**config.mk**
```make
export PLATFORM = ihp-sg13g2
export DESIGN_NAME = vs_stream_demux
export DESIGN_NICKNAME = d
export VERILOG_FILES = /design/src/rtl/vs_stream_demux.sv
export SDC_FILE = /design/constraint.sdc
export NUM_CORES = 1
export LEC_CHECK = 0
export BUFFER_PORTS_ARGS = -buffer_cell sg13g2_buf_2
export CAP_MARGIN = 0
export CORE_AREA = 22 22 85 88
export CTS_CLUSTER_DIAMETER = 150
export CTS_CLUSTER_SIZE = 8
export DETAILED_ROUTE_END_ITERATION = 6
export DIE_AREA = 0 0 107 110
export SLEW_MARGIN = 5
export SYNTH_ARGS = -nofsm -noshare
export SYNTH_HDL_FRONTEND = slang
export SYNTH_SLANG_ARGS = --single-unit
```
**constraint.sdc**
```tcl
create_clock -name clk -period 1.88 [get_ports clk]
set_input_delay 0.376 -clock clk [delete_from_list [all_inputs] [get_ports clk]]
set_output_delay 0.376 -clock clk [all_outputs]
set_load 0.02 [all_outputs]
```
**src/rtl/vs_stream_demux.sv**
```systemverilog
// vs_stream_demux: 1-to-NUM_OUT valid/ready stream demultiplexer with one registered slot per lane.
// Optional packet lock (whole packet follows its first beat's select) under VS_STREAM_DEMUX_PKT_LOCK_EN.
module vs_stream_demux #(
  parameter int WIDTH   = 1,
  parameter int NUM_OUT = 4,
  localparam int SEL_W  = $clog2(NUM_OUT)
) (
  input  logic                     clk,
  input  logic                     rst_n,
  input  logic                     in_valid,
  output logic                     in_ready,
  input  logic [SEL_W-1:0]         in_sel,
  input  logic [WIDTH-1:0]         in_data,
`ifdef VS_STREAM_DEMUX_PKT_LOCK_EN
  input  logic                     in_last,
`endif
  output logic [NUM_OUT-1:0]       out_valid,
  input  logic [NUM_OUT-1:0]       out_ready,
  output logic [NUM_OUT*WIDTH-1:0] out_data,
  output logic [7:0]               drop_cnt
);
  // Handshake: a beat moves at a rising edge where valid && ready; valid never waits on ready,
  // and a lane slot may be refilled in the same cycle it is unloaded.

  logic [SEL_W-1:0]   eff_sel;
  logic [NUM_OUT-1:0] lane_hit;
  logic [NUM_OUT-1:0] load;
  logic               sel_legal;
  logic               lane_blocked;
  logic               accept;
  logic               drop;

`ifdef VS_STREAM_DEMUX_PKT_LOCK_EN
  typedef enum logic {IDLE = 1'b0, LOCKED = 1'b1} state_t;
  state_t           state_q;
  logic [SEL_W-1:0] lock_sel_q;

  assign eff_sel = (state_q == LOCKED) ? lock_sel_q : in_sel;

  // An illegal first select is locked too, so the rest of that packet is dropped.
  always_ff @(posedge clk or negedge rst_n) begin
    if (!rst_n) begin
      state_q    <= IDLE;
      lock_sel_q <= '0;
    end else if (accept) begin
      case (state_q)
        IDLE: begin
          if (!in_last) begin
            state_q    <= LOCKED;
            lock_sel_q <= in_sel;
          end
        end
        LOCKED: begin
          if (in_last) state_q <= IDLE;
        end
        default: state_q <= IDLE;
      endcase
    end
  end
`else
  assign eff_sel = in_sel;
`endif

  // One-hot decode; an out-of-range select hits no lane and is therefore illegal.
  always_comb begin
    lane_hit = '0;
    for (int i = 0; i < NUM_OUT; i++) begin
      lane_hit[i] = ({1'b0, eff_sel} == (SEL_W+1)'(i));
    end
  end

  assign sel_legal    = |lane_hit;
  assign lane_blocked = |(lane_hit & out_valid & ~out_ready);
  assign in_ready     = rst_n & ~lane_blocked;
  assign accept       = in_valid & in_ready;
  assign load         = lane_hit & {NUM_OUT{accept}};
  assign drop         = accept & ~sel_legal;

  always_ff @(posedge clk or negedge rst_n) begin
    if (!rst_n) begin
      out_valid <= '0;
      out_data  <= '0;
    end else begin
      for (int i = 0; i < NUM_OUT; i++) begin
        if (load[i]) begin
          out_valid[i]                <= 1'b1;
          out_data[i*WIDTH +: WIDTH]  <= in_data;
        end else if (out_ready[i]) begin
          out_valid[i] <= 1'b0;
        end
      end
    end
  end

  always_ff @(posedge clk or negedge rst_n) begin
    if (!rst_n) begin
      drop_cnt <= '0;
    end else if (drop && (drop_cnt != 8'hFF)) begin
      drop_cnt <= drop_cnt + 8'd1;
    end
  end

endmodule

```
**ihp-sg13g2_excerpts/config.mk**
```make
# Some lines of ihp-sg13g2/config.mk
# The design's config.mk overrides what is set with ?=.
export DONT_USE_CELLS += \
sg13g2_lgcp_1 \
sg13g2_sighold \
sg13g2_slgcp_1 \
sg13g2_dfrbp_2
export CORE_MARGIN ?= 17.5
export PLACE_DENSITY ?= 0.65
export MIN_ROUTING_LAYER    ?= Metal2
export MAX_ROUTING_LAYER    ?= Metal5
```
**ihp-sg13g2_excerpts/tech.lef**
```lef
# Some lines of ihp-sg13g2/lef/sg13g2_tech.lef
LAYER Metal1
  TYPE ROUTING ;
  DIRECTION HORIZONTAL ;
  PITCH 0.42 ;
  WIDTH 0.16 ;
END Metal1
LAYER Metal2
  TYPE ROUTING ;
  DIRECTION VERTICAL ;
  PITCH 0.48 ;
  WIDTH 0.20 ;
END Metal2
LAYER Metal3
  TYPE ROUTING ;
  DIRECTION HORIZONTAL ;
  PITCH 0.42 ;
  WIDTH 0.20 ;
END Metal3
LAYER Metal4
  TYPE ROUTING ;
  DIRECTION VERTICAL ;
  PITCH 0.48 ;
  WIDTH 0.20 ;
END Metal4
LAYER Metal5
  TYPE ROUTING ;
  DIRECTION HORIZONTAL ;
  PITCH 0.42 ;
  WIDTH 0.20 ;
END Metal5
# Some lines of ihp-sg13g2/lef/sg13g2_stdcell.lef
SITE CoreSite
  CLASS CORE ;
  SIZE 0.48 BY 3.78 ;
END CoreSite
```
**ihp-sg13g2_excerpts/setRC.tcl**
```tcl
# Some lines of ihp-sg13g2/setRC.tcl
# kohm/um and pF/um, for estimates until the routed wires are extracted.
set_layer_rc -layer Metal2 -resistance 2.53519E-03 -capacitance 1.69121E-04
set_layer_rc -layer Metal3 -resistance 1.54329E-03 -capacitance 1.82832E-04
set_layer_rc -layer Metal4 -resistance 6.31424E-04 -capacitance 1.66454E-04
set_layer_rc -layer Metal5 -resistance 6.84051E-04 -capacitance 8.57431E-05
set_wire_rc -signal -resistance 2.07259E-03 -capacitance 1.73072E-04
set_wire_rc -clock -resistance 2.48603E-03 -capacitance 1.44812E-04
```
**ihp-sg13g2_excerpts/cells.lib**
```liberty
/* Parts of the Liberty data used for synthesis and timing (excerpt, values as in the source). It
   holds, for a selection of cell families, the type with the most instances after synthesis of the
   first run. Some cells of the worst setup path after synthesis of the first run are included. Some
   of that path's arcs have their delay table, with only the index points near the path's slews and
   loads. Where several tables fit an arc's edges, the slowest sets its delay; tables that set no
   delay on this path are left out. Other cells, attributes and tables are omitted. */
/* ihp-sg13g2/lib/sg13g2_stdcell_typ_1p20V_25C.lib */
library (sg13g2_stdcell_typ_1p20V_25C) {
  delay_model : table_lookup;
  capacitive_load_unit (1,pf);
  leakage_power_unit : "1pW";
  time_unit : "1ns";
  voltage_unit : "1V";
  input_threshold_pct_fall : 50;
  input_threshold_pct_rise : 50;
  nom_temperature : 25;
  nom_voltage : 1.2;
  output_threshold_pct_fall : 50;
  output_threshold_pct_rise : 50;
  slew_lower_threshold_pct_fall : 20;
  slew_lower_threshold_pct_rise : 20;
  slew_upper_threshold_pct_fall : 80;
  slew_upper_threshold_pct_rise : 80;
  operating_conditions (sg13g2_stdcell_typ_1p20V_25C) {
    process : 1;
    temperature : 25;
    voltage : 1.2;
  }
  lu_table_template (TIMING_DELAY_7x7ds1) {
    variable_1 : input_net_transition;
    variable_2 : total_output_net_capacitance;
  }
  cell (sg13g2_a221oi_1) {
    area : 14.5152;
    pin (Y) {
      direction : "output";
      function : "!((A1*A2)+(B1*B2)+C1)";
      max_capacitance : 0.3;
      timing () {
        related_pin : "B1";
        timing_sense : negative_unate;
        timing_type : combinational;
        when : "(A1 * !A2 * B2 * !C1)";
        cell_rise (TIMING_DELAY_7x7ds1) {
          index_1 ("0.0186, 0.0966");
          index_2 ("0.001, 0.0234");
          values ( \
            "0.0954356, 0.296232", \
            "0.122105, 0.32595" \
          );
        }
      }
    }
    pin (A1) {
      direction : "input";
      capacitance : 0.00296655;
    }
    pin (A2) {
      direction : "input";
      capacitance : 0.00300247;
    }
    pin (B1) {
      direction : "input";
      capacitance : 0.00292453;
    }
    pin (B2) {
      direction : "input";
      capacitance : 0.00302059;
    }
    pin (C1) {
      direction : "input";
      capacitance : 0.0028559;
    }
  }
  cell (sg13g2_buf_1) {
    area : 7.2576;
    cell_leakage_power : 110.317;
    pin (X) {
      direction : "output";
      function : "A";
      max_capacitance : 0.3;
    }
    pin (A) {
      direction : "input";
      capacitance : 0.00226339;
    }
  }
  cell (sg13g2_buf_8) {
    area : 23.5872;
    pin (X) {
      direction : "output";
      function : "A";
      max_capacitance : 2.4;
      timing () {
        related_pin : "A";
        timing_sense : positive_unate;
        timing_type : combinational;
        cell_rise (TIMING_DELAY_7x7ds1) {
          index_1 ("0.0186, 0.0966, 0.174");
          index_2 ("0.001, 0.1872, 0.312");
          values ( \
            "0.0558704, 0.128711, 0.172578", \
            "0.0936785, 0.167695, 0.211413", \
            "0.118276, 0.194256, 0.23788" \
          );
        }
      }
    }
    pin (A) {
      direction : "input";
      capacitance : 0.00856578;
    }
  }
  cell (sg13g2_dfrbpq_1) {
    area : 48.9888;
    cell_leakage_power : 510.516;
    pin (Q) {
      direction : "output";
      function : "IQ";
      max_capacitance : 0.3;
    }
    pin (CLK) {
      direction : "input";
      capacitance : 0.00276968;
    }
    pin (D) {
      direction : "input";
      capacitance : 0.00141962;
    }
    pin (RESET_B) {
      direction : "input";
      capacitance : 0.00508666;
    }
    ff (IQ,IQN) {
      clear : "RESET_B'";
      clocked_on : "CLK";
      next_state : "D";
    }
  }
  cell (sg13g2_mux2_1) {
    area : 18.144;
    cell_leakage_power : 246.339;
    pin (X) {
      direction : "output";
      function : "(!S*A0)+(S*A1)";
      max_capacitance : 0.3;
    }
    pin (A0) {
      direction : "input";
      capacitance : 0.00278055;
    }
    pin (A1) {
      direction : "input";
      capacitance : 0.00288461;
    }
    pin (S) {
      direction : "input";
      capacitance : 0.00505031;
    }
  }
  cell (sg13g2_mux2_2) {
    area : 19.9584;
    pin (X) {
      direction : "output";
      function : "(!S*A0)+(S*A1)";
      max_capacitance : 0.6;
      timing () {
        related_pin : "S";
        timing_sense : negative_unate;
        timing_type : combinational;
        when : "(A0 * !A1)";
        cell_fall (TIMING_DELAY_7x7ds1) {
          index_1 ("0.0186, 0.0966");
          index_2 ("0.001, 0.0468, 0.078");
          values ( \
            "0.15996, 0.238554, 0.27659", \
            "0.193317, 0.272163, 0.310003" \
          );
        }
      }
    }
    pin (A0) {
      direction : "input";
      capacitance : 0.00277208;
    }
    pin (A1) {
      direction : "input";
      capacitance : 0.00287527;
    }
    pin (S) {
      direction : "input";
      capacitance : 0.00504218;
    }
  }
}
```
The excerpt's cells in the synthesized netlist of the first run --
Instances and area:
- dfrbpq_1 | number 8, total area 391.9 um^2
- buf_1 | number 8, total area 58.1 um^2
- mux2_1 | number 4, total area 72.6 um^2
- buf_8 | number 1, total area 23.6 um^2
- mux2_2 | number 1, total area 20.0 um^2
- a221oi_1 | number 1, total area 14.5 um^2
- other types (13) | number 24, total area 210.5 um^2
- total | number 47, total area 791.1 um^2

Slew, load and delay along the worst setup path after synthesis of the first run --
OpenSTA, ideal clock, no wires.
Launch: path type input to output, input arrival 0.3760 ns
Arcs:
- buf_8 | timing arc A->X, edges rise->rise, slew at the input 0.0000 ns, fanout 9, load 0.0286 pF, arc delay 0.0576 ns
- mux2_2 | timing arc S->X, edges rise->fall, slew at the input 0.0269 ns, fanout 1, load 0.0029 pF, arc delay 0.1668 ns
- a221oi_1 | timing arc B1->Y, edges fall->rise, slew at the input 0.0368 ns, fanout 1, load 0.0200 pF, arc delay 0.2726 ns
At the end point: arrival time 0.8730 ns, required time 1.5040 ns, path slack 0.6310 ns

==> metrics.cfg, run 1 <==
[outcome]
status = completed

[layout]
regArea_sq_um = 392
antenna_cells = 0
area_growth_pct = 22.0
fill_cells = 298
final_util_pct = 23.9
multiInputGateArea_sq_um = 305
fin_area_sq_um = 965
drive_above_1_share_pct = 32.4
final_nets = 80

[timing]
rsz0062_at_grt = no
period_needed_ns = 1.41
drv_fanout = 0
fin_crit_sh_pct = 75.0
max_slew_margin_pct = 92.5
timing.setup.tns_ns = 0
fin_skew_ns = 0.00201
setup_viol = 0
fmax_mhz = 709
final_hold_viol_count = 0
slew_violations = 0
tightest_slew_ns = 0.189

[floorplan]
ios = 27
die_w_um = 107
die_h_um = 110
dieArea_sq_um = 11800
num_tap_cells = 0
start_util_pct = 19.6
core_area_sq_um = 4040
core.rowCount = 17

[placement]
place.gp.congestion = 0.545
io_buffers = 18
dp_hpwl_um = 1590
placed_area_sq_um = 938

[worst_setup_path]
timing.critical_path.mode_cell = buf_2
worst-r2r-setup-slack_ns = 1.10
r2r-start = out_valid[0]
worstSetupStartpointType = primary input
startpoint = in_sel[1]
cp-endpoint = in_ready
crit_arrival_ns = 1.03
cp_data_required_time_ns = 1.50
cp_slowest_stage_delay_ns = 0.20
reg2reg_to = out_data[0]
crit_path_end_kind = output pin
r2r.worst_path.cells = 3
path_max_fanout = 5
worstSetupPathType = primary input to output pin
path_cells = buf_2 -> buf_1 -> mux2_2 -> a221oi_1 -> buf_2
cp_slowest_cell = mux2_2

[cts]
cts_tree = built
cts.clk_slew.worst_paths_ns = 0.04
cts_num_sinks = 8
htree_levels = 1
cts_resized = 0
clock_latency_ns = 0.15
cts_setup_buffers = 0
cts_buffer_depth = 2
root_buffer = buf_2
numCtsBuffers = 3
hold_buffers = 0

[grt]
grt_antenna_before_repair = 0
grt_usage_pct = 2.26
grt_pass1_wl_um = 2470
grt_max_degree = 9
grt_pass1_vias = 352
grt_overflow = 0

[hold_path]
worstHoldPathType = register to register

[route]
drcViolationCount = 0
route.vias.total = 348
postRouteAntennaNets = 0
drt_pass1_iterations = 2
drtIter0Drc = 22
post_drt_wl_per_cell_um = 26.4
wl_um = 1800
viasPerCell = 5.12

[power]
ir_worst_vdd_v = 0.00131
leakagePower_uw = 0.194
powerDensity_nw_per_um2 = 423

[synthesis]
yosysWarnings = 1
synth_cells = 47
yosys_most_used_dff = dfrbpq_1
syn_area_per_cell_sq_um = 16.8
netlist_area_sq_um = 791
synth_cell_types = 19
ys_seq_area_share_pct = 49.5
ys_ff_latch = 8

[job]
cap_violations = 0

## area by class of cell
cell class              count  share of cell area [%]
clock buffers               3                    2.82
inverters                   1                   0.564
multi-input cells          28                    31.6
flip-flops and latches      8                    40.6
tie cells                   8                    6.02
repair buffers             20                    18.4
## state kept, by name, summed over array words and instances, names as in the netlist
signal,flops
out_data,4
out_valid,4
## layer usage
metal / track usage [%] / routed length (um) / share of wire [%] / vias up
Metal5: 0 / 0 / 0 / -
Metal4: 0 / 0 / 0 / 0
Metal3: 4.52 / 1030 / 57 / 0
Metal2: 4.45 / 771 / 43 / 158
Metal1: - / - / - / 190
## through the flow
stage	cells	hold WS, ns	power (uW)	setup slack [ns]
final	68	0.318	409	0.469
after global routing	68	0.337	427	0.417
after CTS	68	0.323	412	0.472
after detailed placement	65	0.310	347	0.475
after global placement	65	0.310	346	0.495
after floorplan	54	0.350	316	0.631
## cells in the final DEF (no fill, tap or decap), drive strengths merged
| cell type | instances |
|---|---|
| buf | 23 |
| tielo | 8 |
| dfrbpq | 8 |
| mux2 | 5 |
| nor2b | 4 |
| nand2b | 4 |
| nor3 | 3 |
| o21ai | 2 |
| nor2 | 2 |
| or2 | 2 |
| and2 | 1 |
| inv | 1 |
| a221oi | 1 |
| nand3 | 1 |
| nand2 | 1 |
| nand4 | 1 |
| nor4 | 1 |
## cells by family after synthesis
| kind of cell | count (synthesis) | share of synthesized area (%) |
|---|---|---|
| simple gates | 20 | 22.7 |
| buf+inv | 10 | 11.0 |
| flops | 8 | 49.5 |
| mux | 5 | 11.7 |
| compound gates | 3 | 4.13 |
| other cells | 1 | 0.917 |
## report_power, final
group | switching, uW | internal, uW
sequential | 7.07 | 259
clock | 32.9 | 31.4
combinational | 43.9 | 33.9
## how the worst min path moves through the flow
stage / startpoint / slack, ns / cells past startpoint / end
3_3_place_gp: out_data[2] / 0.31 / 1 / out_data[2]
5_1_grt: out_data[1] / 0.34 / 1 / out_data[1]
4_1_cts: out_data[0] / 0.32 / 1 / out_data[0]
6_report: out_data[0] / 0.32 / 1 / out_data[0]
2_1_floorplan: out_valid[1] / 0.35 / 2 / out_valid[1]
3_5_place_dp: out_data[0] / 0.31 / 1 / out_data[0]
## synthesized netlist by cell type (2+ instances only)
library cell  n  area (sq um)
dfrbpq_1      8           392
buf_1         8          58.1
nor2_1        2          14.5
nor3_1        3          27.2
o21ai_1       2          18.1
mux2_1        4          72.6
nor2b_1       4          36.3
or2_1         2          18.1
nand2b_1      4          36.3
## worst max-delay path, delay by kind of cell
family          cells  cell delay (ns)
mux                 1             0.20
buf+inv             3             0.34
compound gates      1             0.13
Note: power is estimated with default switching activity, not from simulation.
==> run 2, diff against run 1 <==
--- a/config.mk
+++ b/config.mk
@@ -5,6 +5,7 @@
 export SDC_FILE = /design/constraint.sdc
 export NUM_CORES = 1
 export LEC_CHECK = 0
+export ABC_AREA = 1
 export BUFFER_PORTS_ARGS = -buffer_cell sg13g2_buf_2
 export CAP_MARGIN = 0
 export CORE_AREA = 22 22 85 88
==> constraint.sdc (replaced) <==
create_clock -name clk -period 1.4 [get_ports clk]
set_input_delay 0.28 -clock clk [delete_from_list [all_inputs] [get_ports clk]]
set_output_delay 0.28 -clock clk [all_outputs]
set_load 0.02 [all_outputs]
==> metrics.cfg, run 2 <==
[outcome]
status = completed

[worst_setup_path]
path_buf_inv = 2
crit_arrival_ns = 0.79
crit_path_end_kind = output pin
worstSetupStartpointType = primary input
cp_slowest_cell = buf_2
path_max_fanout = 4
crit_family = simple AND/OR/NAND/NOR gates
cp_slowest_stage_delay_ns = 0.11
path_cells = buf_2 -> nor2b_2 -> nand2_2 -> nand3_1 -> nor2_1 -> buf_2
r2r.worst_path.cells = 8
worst-path-stages = 6
cp_data_required_time_ns = 1.12
timing.critical_path.mode_cell = buf_2
worstSetupPathType = primary input to output pin

[hold_path]
hold-path-cell-count = 2
worstHoldPathType = register to register

[route]
wl_metal3_um = 937
route.vias.total = 417
wl_um = 1980
postRouteAntennaNets = 0
wl_metal4_um = 17
drt_pass1_iterations = 2
post_drt_wl_per_cell_um = 23.0
drcViolationCount = 0
viasPerCell = 4.85
drtIter0Drc = 47
wl_metal2_um = 1020

[layout]
antenna_cells = 0
layout_common_cells = buf_2 (21), nand2_1 (12), tielo (8), dfrbpq_1 (8), inv_1 (6)
top_regs = out_data: 4 flops, out_valid: 4 flops
final_nets = 98
final_cells = 86
fill_cells = 297
drive_above_1_share_pct = 38.4
layout_commonest_cell = buf_2
area_growth_pct = 21.9

[job]
cap_violations = 0

[timing]
setup_viol = 0
max_slew_margin_pct = 90.7
fmax_mhz = 934
final_hold_viol_count = 0
slew_violations = 0
fin_skew_ns = 0.000258
timing.setup.tns_ns = 0
period_needed_ns = 1.07
fin_crit_sh_pct = 76.5
tightest_slew_ns = 0.233
rsz0062_at_grt = no
drv_fanout = 0

[synthesis]
syn_area_per_cell_sq_um = 13.4
ys_ff_latch = 8
yosysWarnings = 1
synth_largest_area_cell = dfrbpq_1
synth_area_leaders = dfrbpq_1 (45%), nand2_1 (10%), buf_1 (6.7%)
ys_seq_area_share_pct = 45.0
yosys_most_used_dff = dfrbpq_1
synth_cell_types = 14
netlist_area_sq_um = 871
synth.top_cell.area_share_pct = 45.0
synth_common_cells = nand2_1 (12), buf_1 (8), dfrbpq_1 (8)
yosysMostFrequentCell = nand2_1
synth_cells = 65

[cts]
cts_setup_buffers = 0
cts_num_sinks = 8
cts_buffer_depth = 2
cts_resized = 0
htree_levels = 1
root_buffer = buf_2
numCtsBuffers = 3
hold_buffers = 0
clock_latency_ns = 0.15
cts.clk_slew.worst_paths_ns = 0.05
cts_tree = built

[floorplan]
dieArea_sq_um = 11800
die_h_um = 110
start_util_pct = 21.6
die_w_um = 107
core.rowCount = 17
ios = 27
core_area_sq_um = 4040
num_tap_cells = 0

[power]
power_frac_seq_pct = 65.1
internal_power_uw = 428
p_clk_share_pct = 16.2
powerDensity_nw_per_um2 = 515
p_comb_share_pct = 18.7
leakagePower_uw = 0.187
p_sw_uw = 119
swShare_pct = 21.8
ir_worst_vdd_v = 0.000633

[grt]
grt_overflow = 0
grt_antenna_before_repair = 0
grt_max_degree = 9
grt_pass1_wl_um = 2950
grt_pass1_vias = 447
grt_usage_pct = 2.48

[placement]
place_inst = 83
dp_hpwl_um = 1740
io_buffers = 18
place.gp.congestion = 0.495

run 2: kinds of logic after synthesis:
kind of cell	synth area share [%]
buffers and inverters	12.1
flip-flops	45.0
other	0.833
AND/OR/NAND/NOR	42.1
run 2: final timing paths:
kind / slack (ns) / startpoint / endpoint
max in group asynchronous: 0.81 / rst_n / out_data[1]
setup / recovery: 0.33 / in_sel[1] / in_ready
min in group asynchronous: 0.57 / rst_n / out_data[2]
hold / removal: 0.30 / out_data[0] / out_data[0]
hold reg to reg: 0.30 / out_data[0] / out_data[0]
setup reg to reg: 0.55 / out_valid[1] / out_data[0]
run 2: power by group through the flow:
| stage | logic [uW] | clock network [uW] | registers, uW |
|---|---|---|---|
| after floorplan | 43.1 | 0 | 376 |
| after global placement | 103 | 0 | 360 |
| after detailed placement | 104 | 0 | 360 |
| after CTS | 104 | 92.3 | 356 |
| after global routing | 114 | 101 | 358 |
| final | 102 | 88.8 | 356 |
run 2: layout make-up:
class	instances	area [sq um]	area share [%]
inverter	8	47.2	4.44
tie	8	58.1	5.47
timing repair buffer	19	171	16.1
clock buffer	3	27.2	2.56
sequential	8	392	36.9
multi-input combinational	40	367	34.5
run 2: per-layer routing:
metal / track usage [%] / part of all wire, % / vias to the layer above
Metal2: 6.13 / 52 / 177
Metal4: 0 / 0.86 / 0
Metal1: - / - / 237
Metal5: 0 / 0 / -
Metal3: 4.01 / 47 / 3
run 2: worst register-to-register path: stages (launching register included):
cell	delay, ns
dfrbpq_1	0.18
inv_1	0.04
nor2_2	0.03
nand2_1	0.05
nand2_2	0.07
nor2b_2	0.10
nand4_1	0.15
nand2_1	0.06
nand2_1	0.05
run 2: through the flow:
stage | power (uW) | cell area [sq um] | worst slack (ns) | util [%] | hold WS, ns
6_report | 547 | 1060 | 0.330 | 26.3 | 0.298
4_1_cts | 553 | 1060 | 0.321 | 26.3 | 0.304
3_3_place_gp | 462 | 1030 | 0.336 | 25.6 | 0.286
3_5_place_dp | 464 | 1030 | 0.324 | 25.6 | 0.288
5_1_grt | 573 | 1060 | 0.276 | 26.3 | 0.316
2_1_floorplan | 419 | 922 | 0.463 | - | 0.334
